===== src/rtl/reg_readback_tx_pkg.sv =====
// Shared definitions for the register readback transmitter.
// Holds state encoding, frame length derivation and SPI idle levels.
package reg_readback_tx_pkg;

    typedef enum logic [2:0] {
        S_IDLE   = 3'd0,
        S_SETUP  = 3'd1,
        S_SHIFT  = 3'd2,
        S_HOLD   = 3'd3,
        S_FINISH = 3'd4
    } state_t;

    // SPI mode-0 idle levels
    localparam logic SCK_IDLE = 1'b0;
    localparam logic CS_IDLE  = 1'b1;

    function automatic int frame_len(input int addr_w, input int data_w);
        return addr_w + data_w;
    endfunction

endpackage


===== src/rtl/reg_readback_tx_serial_shift_reg.sv =====
// Parallel-load, shift-left register with the MSB as serial output.
// Ports: clk, rst (sync, active high), load/din, shift, sout.
module serial_shift_reg #(
    parameter int Width = 11
) (
    input  logic             clk,
    input  logic             rst,
    input  logic             load,
    input  logic [Width-1:0] din,
    input  logic             shift,
    output logic             sout
);

    logic [Width-1:0] q;

    // Load wins over shift; zeros enter at the LSB.
    always_ff @(posedge clk) begin
        if (rst) begin
            q <= '0;
        end else if (load) begin
            q <= din;
        end else if (shift) begin
            q <= {q[Width-2:0], 1'b0};
        end
    end

    assign sout = q[Width-1];

endmodule


===== src/rtl/reg_readback_tx.sv =====
// Serial readback transmitter: snapshots one register and sends
// {addr, data} MSB first over a self-generated SPI mode-0 link.
// Ports: CLK, RST (sync, active high), Start, Addr, RegData in;
//        CS_N, SCK, SDO, Busy, Done out.
module reg_readback_tx
    import reg_readback_tx_pkg::*;
#(
    parameter int BitWidth  = 8,
    parameter int NumRegs   = 8,
    parameter int AddrWidth = 3,
    parameter int ClkDiv    = 4
) (
    input  logic                          CLK,
    input  logic                          RST,
    input  logic                          Start,
    input  logic [AddrWidth-1:0]          Addr,
    input  logic [NumRegs*BitWidth-1:0]   RegData,
    output logic                          CS_N,
    output logic                          SCK,
    output logic                          SDO,
    output logic                          Busy,
    output logic                          Done
);

    localparam int FrameLen = frame_len(AddrWidth, BitWidth);
    localparam int DivW     = $clog2(ClkDiv) + 1;
    localparam int BitW     = $clog2(FrameLen) + 1;

    localparam logic [DivW-1:0] DivMax = DivW'(ClkDiv - 1);
    localparam logic [DivW-1:0] DivOne = DivW'(1);
    localparam logic [BitW-1:0] BitMax = BitW'(FrameLen - 1);
    localparam logic [BitW-1:0] BitOne = BitW'(1);

    state_t              state_q, state_d;
    logic [DivW-1:0]     div_q, div_d;
    logic [BitW-1:0]     bit_q, bit_d;
    logic                sck_q, sck_d;
    logic                load;
    logic                shift_en;
    logic                div_last;
    logic                sout;
    logic [BitWidth-1:0] sel_data;
    logic [FrameLen-1:0] frame;

    // Out-of-range addresses leave the data field at zero.
    always_comb begin
        sel_data = '0;
        for (int i = 0; i < NumRegs; i++) begin
            if (int'(Addr) == i) begin
                sel_data = RegData[i*BitWidth +: BitWidth];
            end
        end
    end

    assign frame    = {Addr, sel_data};
    assign div_last = (div_q == DivMax);

    serial_shift_reg #(
        .Width (FrameLen)
    ) u_shift (
        .clk   (CLK),
        .rst   (RST),
        .load  (load),
        .din   (frame),
        .shift (shift_en),
        .sout  (sout)
    );

    always_ff @(posedge CLK) begin
        if (RST) begin
            state_q <= S_IDLE;
            div_q   <= '0;
            bit_q   <= '0;
            sck_q   <= SCK_IDLE;
        end else begin
            state_q <= state_d;
            div_q   <= div_d;
            bit_q   <= bit_d;
            sck_q   <= sck_d;
        end
    end

    always_comb begin
        state_d  = state_q;
        div_d    = div_q;
        bit_d    = bit_q;
        sck_d    = sck_q;
        load     = 1'b0;
        shift_en = 1'b0;
        unique case (state_q)
            S_IDLE: begin
                if (Start) begin
                    load    = 1'b1;
                    div_d   = '0;
                    bit_d   = '0;
                    state_d = S_SETUP;
                end
            end
            S_SETUP: begin
                if (div_last) begin
                    div_d   = '0;
                    sck_d   = SCK_IDLE;
                    state_d = S_SHIFT;
                end else begin
                    div_d = div_q + DivOne;
                end
            end
            S_SHIFT: begin
                if (div_last) begin
                    div_d = '0;
                    if (sck_q == SCK_IDLE) begin
                        sck_d = ~SCK_IDLE;
                    end else begin
                        // Falling edge: present the next bit.
                        sck_d    = SCK_IDLE;
                        shift_en = 1'b1;
                        if (bit_q == BitMax) begin
                            state_d = S_HOLD;
                        end else begin
                            bit_d = bit_q + BitOne;
                        end
                    end
                end else begin
                    div_d = div_q + DivOne;
                end
            end
            S_HOLD: begin
                if (div_last) begin
                    div_d   = '0;
                    state_d = S_FINISH;
                end else begin
                    div_d = div_q + DivOne;
                end
            end
            S_FINISH: begin
                div_d   = '0;
                bit_d   = '0;
                sck_d   = SCK_IDLE;
                state_d = S_IDLE;
            end
            default: begin
                state_d = S_IDLE;
            end
        endcase
    end

    always_comb begin
        CS_N = CS_IDLE;
        SCK  = SCK_IDLE;
        SDO  = 1'b0;
        Busy = 1'b0;
        Done = 1'b0;
        unique case (state_q)
            S_SETUP, S_HOLD: begin
                CS_N = ~CS_IDLE;
                SDO  = sout;
                Busy = 1'b1;
            end
            S_SHIFT: begin
                CS_N = ~CS_IDLE;
                SCK  = sck_q;
                SDO  = sout;
                Busy = 1'b1;
            end
            S_FINISH: begin
                Done = 1'b1;
            end
            default: begin
                CS_N = CS_IDLE;
            end
        endcase
    end

endmodule


===== config.mk =====
export PLATFORM = ihp-sg13g2
export DESIGN_NAME = reg_readback_tx
export DESIGN_NICKNAME = d
export VERILOG_FILES = /design/src/rtl/reg_readback_tx_pkg.sv /design/src/rtl/reg_readback_tx_serial_shift_reg.sv /design/src/rtl/reg_readback_tx.sv
export SDC_FILE = /design/constraint.sdc
export NUM_CORES = 1
export LEC_CHECK = 0
export ABC_CLOCK_PERIOD_IN_PS = 1150
export BUFFER_PORTS_ARGS = -buffer_cell sg13g2_buf_2
export CORE_ASPECT_RATIO = 0.75
export CORE_MARGIN = 20
export CORE_UTILIZATION = 40
export DETAILED_ROUTE_END_ITERATION = 6
export PLACE_DENSITY = 0.69
export SYNTH_ARGS = -nofsm -noshare
export SYNTH_HDL_FRONTEND = slang
export SYNTH_SLANG_ARGS = --single-unit
export TNS_END_PERCENT = 100

===== constraint.sdc =====
create_clock -name CLK -period 1.15 [get_ports CLK]
set_clock_uncertainty 0.05 [all_clocks]
set_input_delay 0.1725 -clock CLK [delete_from_list [all_inputs] [get_ports CLK]]
set_output_delay 0.1725 -clock CLK [all_outputs]
set_load 0.005 [all_outputs]

=== Word-level counts from Yosys, hierarchy flattened ===
Cells that the tools add are included.

* Output and inout bits: 5
* Input port bits: 70
* Logic and storage cells: 77
* Register bits after elaboration: 23

* Muxes and demuxes: 39
* Equal/unequal tests: 20
* Reductions and logical operators: 11
* $add $sub $neg: 2

{| class="wikitable"
|+ Operators with widths
! kind !! number
|-
| 8-bit two-way mux || 8
|-
| 3-bit two-way mux || 8
|-
| 11-bit two-way mux || 2
|-
| 5-bit two-way mux || 4
|-
| 3-bit by 2-bit == test with 1-bit output (second input constant) || 5
|-
| 3-bit == test (second input constant) || 5
|-
| 5-bit one-hot mux with 3 select lines || 1
|-
| 2-bit != test (second input constant) || 7
|-
| 1-bit two-way mux || 13
|-
| 3-bit one-hot mux with 4 select lines || 1
|-
| 3-bit one-hot mux with 3 select lines || 1
|-
| 3-bit nonzero test || 3
|-
| 3-bit by 1-bit == test with 1-bit output (second input constant) || 2
|-
| 3-bit logical NOT || 2
|-
| 6-bit AND reduction || 1
|-
| 5-bit by 1-bit adder with 5-bit output (second input constant) || 1
|-
| 5-bit by 4-bit == test with 1-bit output (second input constant) || 1
|-
| 5-bit AND reduction || 1
|-
| 3-bit by 1-bit adder with 3-bit output (second input constant) || 1
|-
| 1-bit one-hot mux with 3 select lines || 1
|-
| 3-bit AND reduction || 1
|-
| 3-bit OR reduction || 1
|-
| 2-bit AND reduction || 1
|-
| 2-bit nonzero test || 1
|}

=== Longest topological paths before layout ===
Gate-level depths: netlist of run 1.

* Depth after elaboration: 10
* Depth in mapped cells: 8
* Depth with buffers taken out: 5

=== By module ===
Synthesis of run 1 repeated with hierarchy kept, for this count alone.

* Cells, all modules: 225
* Area, all modules: 3412.5 µm²

{| class="wikitable"
|+ By module, submodules not included
! module !! instances !! cells each !! sequential area each (µm²) !! area each (µm²)
|-
| reg_readback_tx || 1 || 165 || 587.9 || 2320.2
|-
| serial_shift_reg || 1 || 60 || 538.9 || 1092.2
|}

=== Least setup slack after synthesis of run 1 ===
Ideal clock, no wire load.

* Path kind: reg-to-reg
* Start point: reg state_q[2]
* End point: reg u_shift.q[2]
* Clock period less this slack: 1.215 ns
* Buffers on the path: 3
* Cell stages (with the launch flop): 9
* Required time: 0.971 ns
* Library setup time: 0.129 ns
* Slack: -0.065 ns
* Arrival time: 1.036 ns
* Path through: dfrbpq_1 -> buf_8 -> or2_1 -> buf_4 -> nor3_2 -> buf_8 -> mux2_1 -> o21ai_1 -> a21oi_1

* Word-level cells in the longest chain between the ends: 3
* Elaborated cells between the ends (all ways): 6
* Classes of those cells: eq/ne (1); mux (3); reduce/logical (2)

{| class="wikitable"
|+ RTL lines
! element !! RTL line !! source
|-
| start, declared || reg_readback_tx.sv:34 || <nowiki>state_t state_q, state_d;</nowiki>
|-
| start signal, assigned || reg_readback_tx.sv:76 || <nowiki>state_q <= state_d;</nowiki>
|-
| 3-bit by 2-bit == test with 1-bit output or 3-bit logical NOT (tied branches) || reg_readback_tx.sv:90 || <nowiki>unique case (state_q)</nowiki>
|-
| 1-bit two-way mux || reg_readback_tx.sv:90 ||
|-
| 2-bit nonzero test (no source line) or 11-bit two-way mux (tied branches) || n/a ||
|-
| end signal, assigned || reg_readback_tx_serial_shift_reg.sv:21 || <nowiki>q <= din;</nowiki>
|-
| end signal, assigned || reg_readback_tx_serial_shift_reg.sv:23 || <nowiki>q <= {q[Width-2:0], 1'b0};</nowiki>
|-
| end, declared || reg_readback_tx_serial_shift_reg.sv:14 || <nowiki>logic [Width-1:0] q;</nowiki>
|}

Parallel ways exist; a longest one is shown, timed or not.
A chain may end at the register's enable or synchronous reset.

=== Worst setup path after layout of run 1 ===
* Start point: reg state_q[0]
* End point: reg u_shift.q[4]

The elaborated chain is that of the path after synthesis.

==> results.json, run 1 <==
{
  "synth_cell_type_count": 30,
  "finalSetupViolations": 0,
  "place.gp.congestion": 0.538,
  "design_area_sq_mm": 0.00437,
  "area_growth_pct": 36.2,
  "start_kind": "flop",
  "arrival_ns": 1.16,
  "instances_no_fill": 342,
  "whs_ns": 0.122,
  "hold_depth": 2,
  "hold_path.startpoint": "RST",
  "start_util_pct": 43.3,
  "placedCellCount": 329,
  "via_count": 1900,
  "holdPathEnd": "div_q[1]",
  "clkTransAtPathRegs_ns": 0.05,
  "io_buffers": 74,
  "drv_cap": 0,
  "fin_crit_ns": 1.14,
  "finalPower_mw": 1.89,
  "r2r_slack_ns": 0.01,
  "drive_above_1_share_pct": 29.8,
  "crit_chain": "or2_1 > nor3_2 > buf_2 > buf_8 > mux2_1 > o21ai_1 > nor2_1",
  "maxSlewHeadroom_pct": 90.0,
  "syn-cell-area_sq_mm": 0.00321,
  "hold_path.class": "in -> reg",
  "final_nets": 413,
  "drc": 0,
  "drt-initial-drc-count": 59,
  "drv_slew": 0,
  "peakVddDrop_uv": 5060,
  "cts_buffers": 5,
  "antenna_found_initial": 0,
  "finalWirelength_um": 8240,
  "p_per_area_mw_per_mm2": 433,
  "avgRoutedWirePerCell_um": 24.1,
  "postCtsHoldBufs": 0,
  "rr_worst_depth": 7,
  "reg2reg_to": "u_shift.q[4]",
  "end_kind": "flop",
  "drv_fanout": 0,
  "worst_slew_pin_slew_ns": 0.251,
  "dpl_cell_area_sq_mm": 0.00418,
  "outcome": "completed",
  "cp_top_family": "simple AND/OR/NAND/NOR gates",
  "fin_crit_sh_pct": 99.1,
  "cp_max_fo": 8,
  "rsz0062_at_grt": "yes",
  "critical_path.slowest_cell": "dfrbpq_2",
  "grt_overflow": 0,
  "track_usage_pct": 6.78,
  "grt_pass1_wl_um": 13000,
  "ys_warn_count": 1,
  "fp.dieW_um": 143,
  "dr.pass1.iters": 4,
  "syn_area_per_cell_sq_um": 14.7,
  "cp.required_ns": 1.17,
  "ctsRootBufferMaster": "buf_4",
  "nWellTaps": 0,
  "core_sq_mm": 0.00741,
  "grt_max_degree": 9,
  "dieArea_sq_mm": 0.0169,
  "ant_nets": 0,
  "cts_tree": "done",
  "rows": 19,
  "clock_path_buffers": 2,
  "max_freq_mhz": 878,
  "report.final.hold_viol_count": 0,
  "synth_seq_cells": 23,
  "critPathBufInv": 2,
  "grt_pass1_vias": 2002,
  "critical_path_class": "reg -> reg",
  "vias_per_cell": 5.56,
  "r2r_start": "state_q[0]",
  "syn_inst": 218,
  "ys_seq_area_share_pct": 35.1,
  "leakage_nw": 208,
  "diodes": 0,
  "hpwl_um": 6820,
  "clock-sinks": 23,
  "dieHeight_um": 118,
  "ios": 75,
  "slowest_delay_ns": 0.20,
  "htreeDepth": 2,
  "setup.worst_path.start": "state_q[0]",
  "clock_latency_ns": 0.20
}
[worst max path at each step]
stage | to | slack [ns] | depth (start not counted)
2_1_floorplan | u_shift.q[2] | -0.06 | 8
3_3_place_gp | u_shift.q[7] | -0.01 | 6
3_5_place_dp | u_shift.q[9] | -0.01 | 6
4_1_cts | SDO | 0.001 | 6
5_1_grt | u_shift.q[6] | -0.04 | 7
6_report | u_shift.q[4] | 0.01 | 7
[flip-flops by register name, indices dropped and copies added (netlist names)]
signal / cells
state_q: 3
bit_q: 5
div_q: 3
u_shift.q: 11
sck_q: 1
[routing by layer]
metal / vias up / track usage, % / routed length (um)
Metal3: 28 / 11.3 / 3740
Metal1: 1031 / - / -
Metal5: - / 0 / 0
Metal2: 841 / 16.3 / 4380
Metal4: 0 / 0 / 118
[synthesized netlist by cell type, drive strengths merged]
master | number | share of area (%)
a21o | 3 | 1.2
a21oi | 14 | 4.0
a221oi | 10 | 4.5
a22oi | 16 | 5.4
and2 | 6 | 1.7
buf | 14 | 4.7
dfrbpq | 23 | 35
inv | 10 | 1.7
mux2 | 22 | 12
mux4 | 2 | 2.4
nand2 | 10 | 2.3
nand2b | 5 | 1.4
nand3 | 2 | 0.57
nand3b | 1 | 0.40
nand4 | 2 | 0.68
nor2 | 30 | 6.8
nor2b | 6 | 1.7
nor3 | 9 | 2.8
nor4 | 2 | 0.68
o21ai | 19 | 5.4
or2 | 4 | 1.1
or3 | 3 | 1.2
or4 | 1 | 0.45
tiehi | 1 | 0.23
xnor2 | 1 | 0.45
xor2 | 2 | 0.90
[logic make-up (layout without fill, tap and decap cells)]
kind of cell | Yosys count | in the layout | share of synthesized area (%)
buffers and inverters | 24 | 126 | 6.39
other | 1 | 23 | 0.226
multiplexers | 24 | 24 | 14.8
AND/OR/NAND/NOR | 81 | 81 | 21.7
AO/OA/AOI/OAI | 62 | 62 | 20.4
XOR/XNOR | 3 | 3 | 1.36
flip-flops | 23 | 23 | 35.1
[placed cells by master, fill, tap and decap left out, drive strengths merged, types with 3 or more instances in the layout]
cell | netlist | layout
dfrbpq | 23 | 23
a21o | 3 | 3
o21ai | 19 | 19
or2 | 4 | 4
nor2 | 30 | 30
and2 | 6 | 6
buf | 14 | 115
mux2 | 22 | 22
tiehi | 1 | 23
or3 | 3 | 3
nand2 | 10 | 10
a21oi | 14 | 14
inv | 10 | 11
nor2b | 6 | 6
nor3 | 9 | 9
nand2b | 5 | 5
a221oi | 10 | 10
a22oi | 16 | 16
[area by class of cell]
class | instances | area [sq um]
timing repair buffer | 110 | 1050
clock inverter | 1 | 5.44
tie | 23 | 167
fill | 441 | 3040
multi-input combinational | 170 | 1890
clock buffer | 5 | 72.6
sequential | 23 | 1130
inverter | 10 | 54.4
[report_power, final]
part | switching [mW] | internal [mW]
Sequential | 0.0181 | 1.14
Combinational | 0.179 | 0.213
Clock | 0.181 | 0.163
[timing repair]
item / 4_1_cts / 5_1_grt
setup buffers: 2 / 5
endpoints found under the setup margin: 5 / 16
pin swaps: 1 / 10
resized for setup: 4 / 11
endpoints found under the hold margin: 0 / 0
[metrics by stage]
stage                     worst slack, ns  TNS (ns)  utilization, %
final                              0.0107         0            59.0
after global routing              -0.0434    -0.293            59.0
after CTS                         0.00141         0            57.8
after detailed placement          -0.0112   -0.0112            56.4
after global placement           -0.00955  -0.00955            56.4
after floorplan                   -0.0603    -0.381               -
Note: power is estimated with default switching activity, not from simulation.
==> run 2: changes to the inputs <==
Settings changed: REMOVE_ABC_BUFFERS set to 1.
==> run 2 against run 1 <==
Against the previous run:
- wire length fell by 2.8%
- core utilization rose by 0.71 points
- register-to-register slack barely moved
- setup slack got worse by 0.0038 ns
- via count fell by 0.53%
- non-clock buffer count rose by 4
- largest power group unchanged
==> results.json, run 2 (synthesis results as in run 1) <==
{
  "outcome": "completed",
  "top_layer": "Metal4",
  "critical_path_class": "reg -> reg",
  "via_count": 1890,
  "dr.pass1.iters": 4,
  "area_growth_pct": 37.8,
  "avgRoutedWirePerCell_um": 23.1,
  "final_nets": 417,
  "nWellTaps": 0,
  "clock_path_buffers": 2,
  "hold_depth": 2,
  "drt-initial-drc-count": 97,
  "finalSetupViolations": 0,
  "drv_cap": 0,
  "fillCellCount": 409,
  "report.final.hold_viol_count": 0,
  "finalWirelength_um": 8010,
  "crit_top_cell": "nor3_2",
  "cts_tree": "done",
  "rsz0062_at_grt": "yes",
  "io_buffers": 74,
  "maxSlewHeadroom_pct": 91.3,
  "drt-metal2-wl_um": 4220,
  "wl_metal4_um": 30,
  "worst_slew_pin_slew_ns": 0.217,
  "drv_fanout": 0,
  "largest_registers": "u_shift.q x11, bit_q x5",
  "p_per_area_mw_per_mm2": 422,
  "finalPower_mw": 1.87,
  "crit_chain": "nand3b_1 > nor3_2 > buf_8 > buf_16 > mux2_1 > nor2_2 > nor3_2",
  "fp.dieW_um": 143,
  "leakage_nw": 212,
  "wl_metal3_um": 3750,
  "rows": 19,
  "grt_max_degree": 9,
  "final_common_cell": "buf_2",
  "dieArea_sq_mm": 0.0169,
  "fin_crit_sh_pct": 99.4,
  "core_sq_mm": 0.00741,
  "fin_ws_ns": 0.00688,
  "drc": 0,
  "max_freq_mhz": 875,
  "grt_pass1_wl_um": 12800,
  "postCtsHoldBufs": 0,
  "dieHeight_um": 118,
  "ctsRootBufferMaster": "buf_4",
  "end_kind": "flop",
  "grt_pass1_vias": 2097,
  "drive_above_1_share_pct": 29.2,
  "arrival_ns": 1.17,
  "final_cell_mix": "buf_2 (78), buf_1 (31), nor2_1 (26)",
  "start_kind": "flop",
  "critical_path.slowest_cell": "dfrbpq_1",
  "clock_latency_ns": 0.19,
  "ant_nets": 0,
  "critPathBufInv": 2,
  "r2r_start": "div_q[2]",
  "slowest_delay_ns": 0.18,
  "clkTransAtPathRegs_ns": 0.05,
  "htreeDepth": 2,
  "drv_slew": 0,
  "rr_worst_depth": 7,
  "r2r_slack_ns": 0.007,
  "ios": 75,
  "fin_crit_ns": 1.14,
  "cp.required_ns": 1.18,
  "diodes": 0,
  "cts_buffers": 5,
  "largest_reg_flops": 11,
  "top_register": "u_shift.q",
  "place.gp.congestion": 0.579,
  "grt_overflow": 0,
  "peakVddDrop_uv": 3040,
  "hold_path.startpoint": "RST",
  "antenna_found_initial": 0,
  "start_util_pct": 43.3,
  "holdPathEnd": "u_shift.q[3]",
  "hpwl_um": 6680,
  "cp_max_fo": 7,
  "clock-sinks": 23,
  "reg2reg_to": "u_shift.q[9]",
  "post-place-ws_ns": 0.00952,
  "track_usage_pct": 6.76,
  "cp_top_family": "simple AND/OR/NAND/NOR gates",
  "hold_path.class": "in -> reg",
  "vias_per_cell": 5.46
}
## run 2: stage by stage
stage,util (%),hold WS (ns),setup TNS (ns),cell area [sq um],instances
floorplan,-,0.178,-2.46,3220,226
global placement,57.1,0.217,0,4230,337
detailed placement,57.1,0.223,0,4230,337
CTS,58.3,0.115,0,4320,343
global route,59.7,0.137,-0.160,4430,346
finish,59.7,0.130,0,4430,346
## run 2: power breakdown
| part | total [mW] | internal (mW) | switching, mW |
|---|---|---|---|
| sequential | 1.15 | 1.14 | 0.0151 |
| clock | 0.336 | 0.163 | 0.173 |
| combinational | 0.381 | 0.199 | 0.181 |
| total | 1.87 | 1.50 | 0.370 |
## run 2: layout make-up
class | instances | area (sq um) | area share, %
multi-input combinational | 170 | 1930 | 43.7
inverter | 10 | 54.4 | 1.23
tie | 23 | 167 | 3.77
clock buffer | 5 | 72.6 | 1.64
clock inverter | 1 | 5.44 | 0.123
sequential | 23 | 1130 | 25.5
timing repair buffer | 114 | 1060 | 24.0
## run 2: worst max path at each step
stage	from	slack, ns	end	cells past startpoint
global route	div_q[1]	-0.03	u_shift.q[9]	7
finish	div_q[2]	0.007	u_shift.q[9]	7
detailed placement	Addr[2]	0.01	u_shift.q[4]	7
CTS	state_q[2]	0.000009	u_shift.q[4]	6
global placement	Addr[2]	0.005	u_shift.q[4]	7
floorplan	div_q[0]	-0.31	bit_q[2]	5
## run 2: timing repair
action | in CTS | in global routing
setup endpoints to repair | 1 | 15
gates cloned | 0 | 0
gates resized for setup | 2 | 14
pin swaps | 0 | 8
setup buffers | 0 | 3
## run 2: layer usage
metal	vias up	global-route usage, %
Metal5	-	0
Metal4	0	0
Metal3	11	12.2
Metal2	829	15.1
Metal1	1050	-
==> run 3: changes to the inputs <==
Settings changed: RECOVER_POWER set to 100.
==> run 3 against run 2 <==
Against the previous run:
- register-to-register slack hardly changed
- cell count unchanged
- critical path depth stayed put
- largest cell class unchanged
- highest routed layer unchanged
==> results.json, run 3 (synthesis results as in run 1) <==
{
  "grt_pass1_vias": 2097,
  "cts_tree": "done",
  "drv_slew": 0,
  "drt-initial-drc-count": 112,
  "crit_top_cell": "nor3_2",
  "drv_fanout": 0,
  "power_frac_seq_pct": 61.7,
  "final_util_pct": 59.6,
  "slowest_delay_ns": 0.18,
  "end_kind": "flop",
  "critical_path.slowest_cell": "dfrbpq_1",
  "hold_depth": 2,
  "fin_crit_sh_pct": 99.4,
  "finalSetupViolations": 0,
  "dpl_cell_area_sq_mm": 0.00423,
  "area_growth_pct": 37.6,
  "critical_path_class": "reg -> reg",
  "dieArea_sq_mm": 0.0169,
  "clkTransAtPathRegs_ns": 0.05,
  "ctsRootBufferMaster": "buf_4",
  "arrival_ns": 1.17,
  "top_register": "u_shift.q",
  "core_sq_mm": 0.00741,
  "ios": 75,
  "via_count": 1896,
  "peakVddDrop_uv": 3040,
  "dr.pass1.iters": 4,
  "clock_latency_ns": 0.19,
  "final_nets": 417,
  "rows": 19,
  "vias_per_cell": 5.48,
  "p_per_area_mw_per_mm2": 423,
  "maxSlewHeadroom_pct": 91.3,
  "cp.required_ns": 1.18,
  "final_common_cell": "buf_2",
  "clock_path_buffers": 2,
  "worst_slew_pin_slew_ns": 0.218,
  "rr_worst_depth": 7,
  "htreeDepth": 2,
  "r2r_start": "div_q[2]",
  "drive_above_1_share_pct": 28.3,
  "hpwl_um": 6680,
  "dieHeight_um": 118,
  "largest_registers": "u_shift.q x11, bit_q x5",
  "grt_max_degree": 9,
  "ant_nets": 0,
  "nWellTaps": 0,
  "drc": 0,
  "antenna_found_initial": 0,
  "power_frac_clock_pct": 18.0,
  "io_buffers": 74,
  "grt_pass1_wl_um": 12800,
  "final_cell_mix": "buf_2 (75), buf_1 (34), nor2_1 (26)",
  "track_usage_pct": 6.76,
  "crit_chain": "nand3b_1 > nor3_2 > buf_8 > buf_16 > mux2_1 > nor2_2 > nor3_2",
  "hold_path.class": "in -> reg",
  "cts_buffers": 5,
  "leakage_nw": 212,
  "avgRoutedWirePerCell_um": 23.1,
  "cp_max_fo": 7,
  "p_int_mw": 1.50,
  "postCtsHoldBufs": 0,
  "finalWirelength_um": 7990,
  "report.final.hold_viol_count": 0,
  "switching_share_pct": 19.7,
  "p_comb_share_pct": 20.3,
  "start_util_pct": 43.3,
  "rsz0062_at_grt": "yes",
  "place.gp.congestion": 0.579,
  "whs_ns": 0.128,
  "diodes": 0,
  "outcome": "completed",
  "setup.worst_path.start": "div_q[2]",
  "fp.dieW_um": 143,
  "start_kind": "flop",
  "hold_path.startpoint": "RST",
  "max_freq_mhz": 875,
  "power_switching_mw": 0.369,
  "drv_cap": 0,
  "design_area_sq_mm": 0.00442,
  "grt_overflow": 0,
  "clock-sinks": 23,
  "fin_crit_ns": 1.14,
  "largest_reg_flops": 11
}
run 3: path summary, 6_finish.rpt:
| kind | endpoint | slack [ns] |
|---|---|---|
| setup / recovery | u_shift.q[9] | 0.007 |
| hold / removal | u_shift.q[3] | 0.13 |
| setup reg to reg | u_shift.q[9] | 0.007 |
| hold reg to reg | bit_q[4] | 0.28 |
run 3: area by class of cell:
| cell class | count | area [sq um] |
|---|---|---|
| multi-input cells | 170 | 1930 |
| fillers | 409 | 2990 |
| inverters | 10 | 54.4 |
| clock inverters | 1 | 5.44 |
| tie cells | 23 | 167 |
| repair buffers | 114 | 1060 |
| clock buffers | 5 | 72.6 |
| flip-flops and latches | 23 | 1130 |
run 3: routing by layer:
metal / global-route usage [%] / share of wire (%) / vias to the layer above / routed length [um]
Metal1: - / - / 1050 / -
Metal2: 15.1 / 52 / 838 / 4190
Metal3: 12.2 / 47 / 8 / 3780
Metal4: 0 / 0.29 / 0 / 23
Metal5: 0 / 0 / - / 0
run 3: stage by stage:
step / setup WS, ns / setup TNS (ns) / std cells / power [mW]
after global placement: 0.00462 / 0 / 337 / 1.52
final: 0.00687 / 0 / 346 / 1.87
after floorplan: -0.313 / -2.46 / 226 / 1.35
after global routing: -0.0346 / -0.160 / 346 / 1.95
after detailed placement: 0.00952 / 0 / 337 / 1.53
after CTS: 0.00000944 / 0 / 343 / 1.87
run 3: power groups by stage:
stage | Combinational [mW] | Sequential, mW | Clock (mW)
floorplan | 0.181 | 1.17 | 0
global placement | 0.359 | 1.17 | 0
detailed placement | 0.363 | 1.17 | 0
CTS | 0.367 | 1.15 | 0.350
global route | 0.421 | 1.15 | 0.378
finish | 0.380 | 1.15 | 0.336
run 3: what timing repair did:
| action | CTS | global route |
|---|---|---|
| pin swaps | 0 | 8 |
| gates resized for setup | 2 | 14 |
| endpoints found under the setup margin | 1 | 15 |
| setup buffers | 0 | 3 |
| hold endpoints to repair | 0 | 0 |
run 3: critical path, delay by kind of cell, from the launching register on:
| kind | cells | cell delay [ns] |
|---|---|---|
| AND/OR/NAND/NOR | 4 | 0.43 |
| buffers and inverters | 2 | 0.21 |
| multiplexers | 1 | 0.16 |
| flip-flops | 1 | 0.18 |
